--- src/rtl/shift_pulse_gen_pkg.sv ---
// Shared definitions for the pushbutton-to-shift-strobe front end.
// Holds the FSM state encoding and the counter sizing helpers.
package shift_pulse_gen_pkg;

  typedef enum logic [1:0] {
    StIdle      = 2'd0,
    StDbPress   = 2'd1,
    StHeld      = 2'd2,
    StDbRelease = 2'd3
  } state_e;

  // Bits needed to count 0..n-1; never less than one bit.
  function automatic int unsigned cnt_width(input int unsigned n);
    return (n <= 2) ? 1 : $clog2(n);
  endfunction

  function automatic int unsigned max_u(input int unsigned a, input int unsigned b);
    return (a > b) ? a : b;
  endfunction

endpackage

--- src/rtl/sync_2ff.sv ---
// Two-flop synchronizer for asynchronous button and switch inputs.
// Synchronous active-high reset clears both stages.
module sync_2ff (
  input  logic clk_i,
  input  logic rst_i,
  input  logic d_i,
  output logic q_o
);

  logic s1_q, s2_q;

  always_ff @(posedge clk_i) begin
    if (rst_i) begin
      s1_q <= 1'b0;
      s2_q <= 1'b0;
    end else begin
      s1_q <= d_i;
      s2_q <= s1_q;
    end
  end

  assign q_o = s2_q;

endmodule

--- src/rtl/shift_pulse_gen.sv ---
// Debounces a raw pushbutton into one-cycle shift strobes and a clean level,
// with optional auto-repeat while the button stays held.
module shift_pulse_gen
  import shift_pulse_gen_pkg::*;
#(
  parameter int unsigned STABLE_CYCLES = 4096,
  parameter int unsigned REPEAT_DELAY  = 0,
  parameter int unsigned REPEAT_PERIOD = 1024
) (
  input  logic clk,
  input  logic rst,
  input  logic btn,
  output logic pulse,
  output logic level
);

  localparam int unsigned DbW = cnt_width(STABLE_CYCLES);
  localparam int unsigned RpW = cnt_width(max_u(REPEAT_DELAY, REPEAT_PERIOD));
  localparam bit          RepeatEn = (REPEAT_DELAY > 0);

  localparam logic [DbW-1:0] DbLast     = DbW'(STABLE_CYCLES - 1);
  localparam logic [RpW-1:0] DelayLast  = RpW'((REPEAT_DELAY > 0) ? REPEAT_DELAY - 1 : 0);
  localparam logic [RpW-1:0] PeriodLast = RpW'((REPEAT_PERIOD > 0) ? REPEAT_PERIOD - 1 : 0);

  logic s2;

  sync_2ff u_sync (
    .clk_i (clk),
    .rst_i (rst),
    .d_i   (btn),
    .q_o   (s2)
  );

  state_e           state_q;
  logic [DbW-1:0]   db_cnt_q;
  logic [RpW-1:0]   rp_cnt_q;
  logic             rp_started_q;  // first (delay) strobe already issued
  logic             pulse_q;
  logic             level_q;

  always_ff @(posedge clk) begin
    if (rst) begin
      state_q      <= StIdle;
      db_cnt_q     <= '0;
      rp_cnt_q     <= '0;
      rp_started_q <= 1'b0;
      pulse_q      <= 1'b0;
      level_q      <= 1'b0;
    end else begin
      pulse_q <= 1'b0;
      unique case (state_q)
        StIdle: begin
          if (s2) begin
            state_q  <= StDbPress;
            db_cnt_q <= '0;
          end
        end
        StDbPress: begin
          if (!s2) begin
            state_q <= StIdle;
          end else if (db_cnt_q == DbLast) begin
            state_q      <= StHeld;
            pulse_q      <= 1'b1;
            level_q      <= 1'b1;
            rp_cnt_q     <= '0;
            rp_started_q <= 1'b0;
          end else begin
            db_cnt_q <= db_cnt_q + 1'b1;
          end
        end
        StHeld: begin
          // A release seen here takes priority over a due repeat strobe.
          if (!s2) begin
            state_q  <= StDbRelease;
            db_cnt_q <= '0;
          end else if (RepeatEn) begin
            if (rp_cnt_q == (rp_started_q ? PeriodLast : DelayLast)) begin
              pulse_q      <= 1'b1;
              rp_cnt_q     <= '0;
              rp_started_q <= 1'b1;
            end else begin
              rp_cnt_q <= rp_cnt_q + 1'b1;
            end
          end
        end
        StDbRelease: begin
          // Repeat counter is left untouched so the schedule resumes on bounce-back.
          if (s2) begin
            state_q <= StHeld;
          end else if (db_cnt_q == DbLast) begin
            state_q <= StIdle;
            level_q <= 1'b0;
          end else begin
            db_cnt_q <= db_cnt_q + 1'b1;
          end
        end
        default: state_q <= StIdle;
      endcase
    end
  end

  assign pulse = pulse_q;
  assign level = level_q;

endmodule

--- config.mk ---
export PLATFORM = asap7
export DESIGN_NAME = shift_pulse_gen
export DESIGN_NICKNAME = d
export VERILOG_FILES = /design/src/rtl/shift_pulse_gen_pkg.sv /design/src/rtl/sync_2ff.sv /design/src/rtl/shift_pulse_gen.sv
export SDC_FILE = /design/constraint.sdc
export NUM_CORES = 1
export LEC_CHECK = 0
export BUFFER_PORTS_ARGS = -buffer_cell BUFx2_ASAP7_75t_R
export CAP_MARGIN = 20
export CORE_ASPECT_RATIO = 1.2
export CORE_MARGIN = 1.5
export CORE_UTILIZATION = 40
export CORNER = WC
export DETAILED_ROUTE_END_ITERATION = 12
export PLACE_DENSITY = 0.56
export SLEW_MARGIN = 10
export SYNTH_ARGS = -nofsm -noshare
export SYNTH_HDL_FRONTEND = slang
export SYNTH_SLANG_ARGS = --single-unit
export TNS_END_PERCENT = 1
--- constraint.sdc ---
# times in ps, capacitances in fF
create_clock -name clk -period 352 [get_ports clk]
set_input_delay 88 -clock clk [delete_from_list [all_inputs] [get_ports clk]]
set_output_delay 88 -clock clk [all_outputs]
set_load 1 [all_outputs]
==> metrics.txt, run 1 <==
detailed-router iteration count before antenna repair 2; routed wire length 242 µm; cell depth of the worst flop-to-flop path 4; DRC violation count after routing 0; warnings from Yosys 1; hold_ws 43.9 ps; Slowest-stage cell, CP OR4x2; synth top area cells DFFHQNx1 38%, AO21x1 5.1%, NOR2x1 5.1%; H-tree levels 1; wire length per cell after detailed routing 1.40 µm; final antenna diode count 0; instance count after placement with tap cells included 168; share of final-layout standard cells stronger than drive strength 1 0.402; number of buffers between clock root and the deepest sink 2; combinational share of power 0.059; worst hold-check path type input port to register; post-synth top area cell DFFHQNx1; r2r startpoint db_cnt_q[3]$_SDFFE_PP0P_; cell area after technology mapping 13.7 µm²; most frequent cells in the layout 27 x BUFx2, 18 x DFFHQNx1, 13 x INVx1; maximum fanout count along the critical path 5; area fraction in and, or, nand and nor cells after synthesis 0.296; row cnt 23; CTS root buf BUFx2; switching power total 0.0169 mW; kind of start point of the critical path register; combinational family with the most area after synthesis simple AND/OR/NAND/NOR gates; result of the run complete, but fails checks; Net Count, Synth 104; final period utilization 1.01; sequential share of power 0.618; Setup crit start db_cnt_q[3]$_SDFFE_PP0P_; delay contributed by the slowest stage of the critical path 91 ps; pins over their slew limit 0; critical setup path kind register to register; total via count after detailed routing 996; buffers and inverters on the worst path 0; source-to-sink clock delay at the later pin of the worst-skew pair 66 ps; post-route clock skew 6.76 ps; proportion of netlist area held by the largest area contributor 0.383; initial standard-cell utilization of the core 0.417; Int Power 0.0603 mW; maximum number of pins on one net before global-route repair 11; data required time at the worst endpoint 395 ps; post-synthesis xor/xnor area fraction 0.0245; Detail Route Antenna Nets 0; worst path arrival time 399 ps; #FFs+latches synth 18; clk sink count 18; number of violations reported at the end of detailed-routing iteration 0 17; share of synthesized area occupied by flip-flops and latches 0.383; DPL Wire Length 197 µm; total number of cells along the worst setup path 4; die outline height 9.41 µm; synthesis-to-layout area growth 24.0%; Design Power 0.0774 mW; number of max-capacitance violations reported 0; final hold vios 0; Worst setup EP type register; static leakage 198 nW; Worst Tran Pin Value 93.9 ps; commonest non-fill, non-tap cell in the layout BUFx2; number of endpoints failing setup at the final stage 3; sw frac 0.218; Crit Reg-Reg Endpoint db_cnt_q[9]$_SDFFE_PP0P_; clock tree from TritonCTS built; routability cong. 0.521; cell depth of the worst hold path 2; fraction of synthesis flops using an asynchronous set or reset pin 0; drt via density 5.76; worst slew slack as a fraction of its limit 0.706; count of filler cells inserted in the layout 186; setup repair after global routing missed its margin yes; startpoint of the lowest-slack hold path btn; end point of the critical path db_cnt_q[9]$_SDFFE_PP0P_; maximum achievable frequency 2.81 GHz; buffers added on ports 4; global router's overall resource usage 0.0408; register clock-pin slew on the reported worst setup and hold paths 49 ps; cell chain of the critical path OR4x2 > OR2x2 > OR5x2 > AOI21x1; vias in the first global route 946; compound-cell area share of the yosys netlist 0.229; Top-Level Pins 5; cell family contributing the most delay on the critical path simple AND/OR/NAND/NOR gates; failing checks negative setup slack; Max rail drop VDD 0.00219 V; final-stage net count 131; wire length of the first global-routing pass 418 µm; fraction of the mapped netlist area in adder cells 0; Num CTS Buffers 3; die footprint 78.5 µm²; Placeable Area 32.9 µm²; cell area power density 4560 mW/mm²; dominant register cell in the synthesized netlist DFFHQNx1; PnR worst setup slack -3.73 ps; setup slack, reg-to-reg -4 ps; distinct cell type count after synthesis 28; clock power share 0.323; number of instances in the synthesized netlist 101; GRT overflow 0; horizontal extent of the die 8.34 µm; Min Clock Period, post-route 356 ps; Mean Syn Cell Area 0.136 µm²; number of non-filler instances in the completed layout 173
==> worst min path at each step <==
stage                                        end  slack [ps]
after floorplan            u_sync.q_o$_SDFF_PP0_          71
after global placement     u_sync.q_o$_SDFF_PP0_          74
after detailed placement   u_sync.q_o$_SDFF_PP0_          73
after CTS                 u_sync.s1_q$_SDFF_PP0_          42
after global routing      u_sync.s1_q$_SDFF_PP0_          38
final                     u_sync.s1_q$_SDFF_PP0_          44
==> power by group through the flow <==
stage	clock [mW]	combinational (mW)	sequential, mW
2_1_floorplan	0	0.00323	0.0500
3_3_place_gp	0	0.00458	0.0499
3_5_place_dp	0	0.00452	0.0499
4_1_cts	0.0255	0.00456	0.0479
5_1_grt	0.0271	0.00477	0.0479
6_report	0.0250	0.00456	0.0479
==> state kept, by name, summed over array words and instances (netlist names) <==
register and count:
level 1, pulse 1, state_q 2, db_cnt_q 12, u_sync.q_o 1, u_sync.s1_q 1
==> cell usage after synthesis (2+ instances only) <==
master and number:
BUFx2 3, NOR2x1 8, DFFHQNx1 18, AND3x1 5, OR4x2 4, OR5x1 3, AO21x1 8, OR4x1 3
AND4x1 2, AND2x2 3, OA21x2 2, OR3x1 2, NAND2x1 4, INVx1 13, AOI21x1 3, OA211x2 3
OR2x2 3, AO31x2 2, AOI211x1 3
==> routing by layer <==
metal,track usage,vias up,routed length (µm),part of all wire
M2,0.0849,541,92,0.38
M5,0.0163,0,7,0.029
M6,0,0,0,0
M3,0.0856,34,129,0.53
M1,-,413,-,-
M7,0,-,0,0
M4,0.00955,8,13,0.054
==> metrics by stage <==
step           area, µm²  setup slack (ps)  utilization  setup TNS [ps]
6_report            17.0             -3.73        0.517           -9.86
5_1_grt             17.0             -13.8        0.517           -68.1
4_1_cts             17.0             -9.40        0.517           -23.2
3_5_place_dp        16.5             -2.06        0.502           -2.06
3_3_place_gp        16.5             -3.20        0.502           -3.20
2_1_floorplan       13.7             -11.2            -           -42.2
==> final cells by class <==
class                           instances  area, µm²  area share
Multi-Input combinational cell         66       7.52       0.443
Timing Repair Buffer                   26       1.98       0.117
Clock buffer                            4      0.335      0.0197
Sequential cell                        18       5.25       0.309
Inverter                               13      0.569      0.0334
Tap cell                               46       1.34      0.0789
==> kinds of logic after synthesis <==
kind of cell | after synthesis
flops | 18
compound gates | 24
buf+inv | 17
simple gates | 40
xor+xnor | 2
==> timing repair <==
| item | CTS | global route |
|---|---|---|
| pin swaps | 7 | 7 |
| endpoints found under the setup margin | 4 | 9 |
| resized for setup | 1 | 0 |
| setup buffers | 1 | 0 |
| hold buffers | 0 | 0 |
No activity file was read; power rests on OpenSTA's default activity.
==> run 2: changes to the inputs <==
--- a/config.mk
+++ b/config.mk
@@ -11,10 +11,10 @@
 export CORE_MARGIN = 1.5
 export CORE_UTILIZATION = 40
 export CORNER = WC
+export CTS_BUF_LIST = BUFx4_ASAP7_75t_R
 export DETAILED_ROUTE_END_ITERATION = 12
 export PLACE_DENSITY = 0.56
 export SLEW_MARGIN = 10
 export SYNTH_ARGS = -nofsm -noshare
 export SYNTH_HDL_FRONTEND = slang
 export SYNTH_SLANG_ARGS = --single-unit
-export TNS_END_PERCENT = 1
==> metrics.txt, run 2 (synthesis gave the netlist of run 1 again) <==
result of the run complete, no violations; most frequent cells in the layout 29 x BUFx2, 18 x DFFHQNx1, 13 x INVx1; number of non-filler instances in the completed layout 175; number of violations reported at the end of detailed-routing iteration 0 23; commonest non-fill, non-tap cell in the layout BUFx2; Placeable Area 32.9 µm²; maximum number of pins on one net before global-route repair 10; CTS root buf BUFx4; source-to-sink clock delay at the later pin of the worst-skew pair 72 ps; vias in the first global route 926; share of final-layout standard cells stronger than drive strength 1 0.411; Worst setup EP type register; kind of start point of the critical path register; final antenna diode count 0; wire length of the first global-routing pass 406 µm; M3 wire len 129 µm; worst slew slack as a fraction of its limit 0.704; routability cong. 0.498; detailed-router iteration count before antenna repair 2; H-tree levels 1; final period utilization 0.993; PnR worst setup slack 2.60 ps; CTS-repair resized insts 0; buffers added on ports 4; post-route clock skew 3.25 ps; cell area power density 4600 mW/mm²; setup repair after global routing missed its margin yes; final-stage net count 134; DRC violation count after routing 0; row cnt 23; maximum fanout count along the critical path 5; number of buffers between clock root and the deepest sink 2; Top reg by flops db_cnt_q; worst hold-check path type input port to register; number of max-capacitance violations reported 0; initial standard-cell utilization of the core 0.417; register clock-pin slew on the reported worst setup and hold paths 31 ps; worst path arrival time 404 ps; synthesis-to-layout area growth 24.8%; Num CTS Buffers 3; wire length per cell after detailed routing 1.39 µm; critical setup path kind register to register; M4 wire length 14 µm; Detail Route Antenna Nets 0; number of endpoints failing setup at the final stage 0; routed wire length 244 µm; M2 Routed Length 96 µm; final hold vios 0; placement-stage worst setup slack -3.26 ps; Worst Tran Pin Value 94.6 ps; Largest register FFs 12; Top-Level Pins 5; die outline height 9.41 µm; instance count after placement with tap cells included 167; maximum achievable frequency 2.86 GHz; Design Power 0.0786 mW; pins over their slew limit 0; clk sink count 18; Min Clock Period, post-route 349 ps; GRT overflow 0; hold bufs inserted after CTS 0; total via count after detailed routing 999; DPL Wire Length 190 µm; drt via density 5.71; clock tree from TritonCTS built; static leakage 198 nW; Max rail drop VDD 0.00251 V; horizontal extent of the die 8.34 µm; data required time at the worst endpoint 406 ps; setup tns final 0 ps; biggest regs db_cnt_q: 12 flops, state_q: 2 flops; global router's overall resource usage 0.0407; die footprint 78.5 µm²
## run 2: cell count changes in the layout (fill, tap and decap cells not counted)
cell,previous run,this run
BUFx2,27,29
BUFx6f,1,0
BUFx4f,1,0
BUFx4,0,3
BUFx3,1,0
## run 2: timing repair
action,CTS,global route
setup buffers,1,4
pin swaps,3,7
setup endpoints to repair,2,4
## run 2: final timing paths
path / startpoint / endpoint / slack (ps) / cells after the start
worst max-delay path: db_cnt_q[6]$_SDFFE_PP0P_ / db_cnt_q[9]$_SDFFE_PP0P_ / 3 / 4
worst min-delay path: btn / u_sync.s1_q$_SDFF_PP0_ / 43 / 2
worst max register to register: db_cnt_q[6]$_SDFFE_PP0P_ / db_cnt_q[9]$_SDFFE_PP0P_ / 3 / 4
worst min register to register: u_sync.s1_q$_SDFF_PP0_ / u_sync.q_o$_SDFF_PP0_ / 74 / 1
## run 2: where the power goes
| group | total, mW | internal [mW] | switching [mW] |
|---|---|---|---|
| registers | 0.0481 | 0.0478 | 0.000254 |
| logic | 0.00453 | 0.00189 | 0.00249 |
| clock network | 0.0259 | 0.0121 | 0.0139 |
## run 2: layer usage
layer  share of wire  global-route usage  vias up
M7                 0                   0        -
M6                 0                   0        0
M5             0.016              0.0126        0
M4             0.057              0.0133        7
M3              0.53              0.0859       37
M2              0.39              0.0839      538
M1                 -                   -      417
## run 2: critical path: stages (launching register included)
cell,delay [ps]
DFFHQNx1,84
OR4x2,93
OR2x2,52
OR5x2,81
AOI21x1,19
## run 2: cell type report
class | instances | area, µm²
well taps | 46 | 1.34
repair buffers | 29 | 2.11
fillers | 179 | 15.8
multi-input cells | 66 | 7.52
clock buffers | 3 | 0.306
inverters | 13 | 0.569
flip-flops and latches | 18 | 5.25
## run 2: per-stage QoR
| stage | utilization | cell area (µm²) | hold slack, ps |
|---|---|---|---|
| after global placement | 0.500 | 16.4 | 74.2 |
| after CTS | 0.512 | 16.8 | 42.0 |
| final | 0.520 | 17.1 | 42.9 |
| after floorplan | - | 13.7 | 70.5 |
| after detailed placement | 0.500 | 16.4 | 74.7 |
| after global routing | 0.520 | 17.1 | 40.1 |
==> run 3: changes to the inputs <==
--- a/config.mk
+++ b/config.mk
@@ -11,7 +11,6 @@
 export CORE_MARGIN = 1.5
 export CORE_UTILIZATION = 40
 export CORNER = WC
-export CTS_BUF_LIST = BUFx4_ASAP7_75t_R
 export DETAILED_ROUTE_END_ITERATION = 12
 export PLACE_DENSITY = 0.56
 export SLEW_MARGIN = 10
==> constraint.sdc (replaced) <==
# times in ps, capacitances in fF
create_clock -name clk -period 295 [get_ports clk]
set_input_delay 73.75 -clock clk [delete_from_list [all_inputs] [get_ports clk]]
set_output_delay 73.75 -clock clk [all_outputs]
set_load 1 [all_outputs]
==> metrics.txt, run 3 (synthesis gave the netlist of run 1 again) <==
synthesis-to-layout area growth 37.0%; worst path arrival time 398 ps; Max rail drop VDD 0.00310 V; DRC violation count after routing 0; maximum number of pins on one net before global-route repair 10; static leakage 247 nW; worst hold-check path type input port to register; number of buffers between clock root and the deepest sink 2; initial standard-cell utilization of the core 0.417; vias in the first global route 1002; Placeable Area 32.9 µm²; result of the run complete, but fails checks; instance area at placement 17.3 µm²; die outline height 9.41 µm; count of filler cells inserted in the layout 186; Largest register FFs 12; end point of the critical path db_cnt_q[8]$_SDFFE_PP0P_; data required time at the worst endpoint 338 ps; horizontal extent of the die 8.34 µm; clk sink count 18; biggest regs db_cnt_q: 12 flops, state_q: 2 flops; M2 Routed Length 101 µm; die footprint 78.5 µm²; critical setup path kind register to register; final hold vios 0; kind of start point of the critical path register; M3 wire len 138 µm; maximum fanout count along the critical path 6; global router's overall resource usage 0.0421; routability cong. 0.496; number of non-filler instances in the completed layout 190; Worst Tran Pin Value 72.5 ps; row cnt 23; Min Clock Period, post-route 355 ps; routed wire length 253 µm; multi-input combinational cell area 7.65 µm²; CTS root buf BUFx2; total via count after detailed routing 1035; number of endpoints failing setup at the final stage 16; r2r startpoint db_cnt_q[11]$_SDFFE_PP0P_; GRT overflow 0; number of violations reported at the end of detailed-routing iteration 0 14; drt via density 5.45; share of final-layout standard cells stronger than drive strength 1 0.493; Top reg by flops db_cnt_q; register clock-pin slew on the reported worst setup and hold paths 47 ps; failing checks negative setup slack; Top-Level Pins 5; setup slack, reg-to-reg -60 ps; buffers added on ports 4; post-route clock skew 6.08 ps; M4 wire length 8 µm; final period utilization 1.20; cell depth of the worst flop-to-flop path 4; final-stage net count 149; Worst setup EP type register; source-to-sink clock delay at the later pin of the worst-skew pair 66 ps; Detail Route Antenna Nets 0; cell area after layout 18.8 µm²; detailed-router iteration count before antenna repair 3; final antenna diode count 0; H-tree levels 1; Num CTS Buffers 3; area occupied by registers 5.25 µm²; Setup crit start db_cnt_q[11]$_SDFFE_PP0P_; Crit Reg-Reg Endpoint db_cnt_q[8]$_SDFFE_PP0P_; wire length of the first global-routing pass 424 µm; commonest non-fill, non-tap cell in the layout BUFx2; instance count after placement with tap cells included 177; pins over their slew limit 0; PnR worst setup slack -60.3 ps; most frequent cells in the layout 34 x BUFx2, 18 x DFFHQNx1, 13 x INVx1; setup repair after global routing missed its margin yes; DPL Wire Length 200 µm; placement-stage worst setup slack -62.6 ps; wire length per cell after detailed routing 1.33 µm; worst slew slack as a fraction of its limit 0.774; number of max-capacitance violations reported 0; maximum achievable frequency 2.81 GHz; clock tree from TritonCTS built; hold bufs inserted after CTS 0; cell area power density 4760 mW/mm²
==> run 3: changes by cell type in the layout (fill, tap and decap cells not counted) <==
cell	before	now
BUFx3	0	7
BUFx6f	0	6
BUFx2	29	34
BUFx4	3	0
NOR2x1	8	6
NOR2x2	0	2
AO21x1	8	7
AO21x2	0	1
==> run 3: power breakdown <==
| group | internal [mW] | switching (mW) |
|---|---|---|
| Combinational | 0.00393 | 0.00353 |
| Clock | 0.00824 | 0.0164 |
| Sequential | 0.0568 | 0.000294 |
==> run 3: worst max-delay path: stages (launching register included) <==
cell      delay [ps]
DFFHQNx1          90
OR5x1             97
OA31x2            57
OA211x2           64
AOI211x1          24
==> run 3: what timing repair did <==
item	4_1_cts	5_1_grt
setup buffers	5	5
gates resized for setup	4	3
endpoints found under the setup margin	15	16
pin swaps	17	14
==> run 3: area by class of cell <==
class,instances,area share
inverters,13,0.0303
clock buffers,3,0.0116
well taps,46,0.0714
flip-flops and latches,18,0.280
multi-input cells,66,0.408
repair buffers,44,0.200
==> run 3: how the worst min path moves through the flow <==
stage / start / cells past startpoint / slack (ps) / end
after floorplan: u_sync.s1_q$_SDFF_PP0_ / 1 / 71 / u_sync.q_o$_SDFF_PP0_
after global placement: u_sync.s1_q$_SDFF_PP0_ / 1 / 72 / u_sync.q_o$_SDFF_PP0_
after detailed placement: u_sync.s1_q$_SDFF_PP0_ / 1 / 74 / u_sync.q_o$_SDFF_PP0_
after CTS: rst / 2 / 26 / u_sync.q_o$_SDFF_PP0_
after global routing: rst / 2 / 23 / u_sync.q_o$_SDFF_PP0_
final: rst / 2 / 27 / u_sync.q_o$_SDFF_PP0_
==> run 3: through the flow <==
step / TNS [ps] / power [mW] / hold slack (ps) / util
2_1_floorplan: -721 / 0.0635 / 70.5 / -
3_3_place_gp: -660 / 0.0665 / 71.5 / 0.526
3_5_place_dp: -654 / 0.0665 / 74.3 / 0.526
4_1_cts: -689 / 0.0896 / 25.8 / 0.551
5_1_grt: -882 / 0.0920 / 23.1 / 0.571
6_report: -751 / 0.0895 / 27.2 / 0.571
==> run 3: metal layers <==
metal	GRT usage	up-vias	part of all wire
M3	0.0899	26	0.55
M5	0.0142	0	0.020
M2	0.0863	554	0.40
M7	0	-	0
M4	0.0122	7	0.032
M1	-	448	-
M6	0	0	0
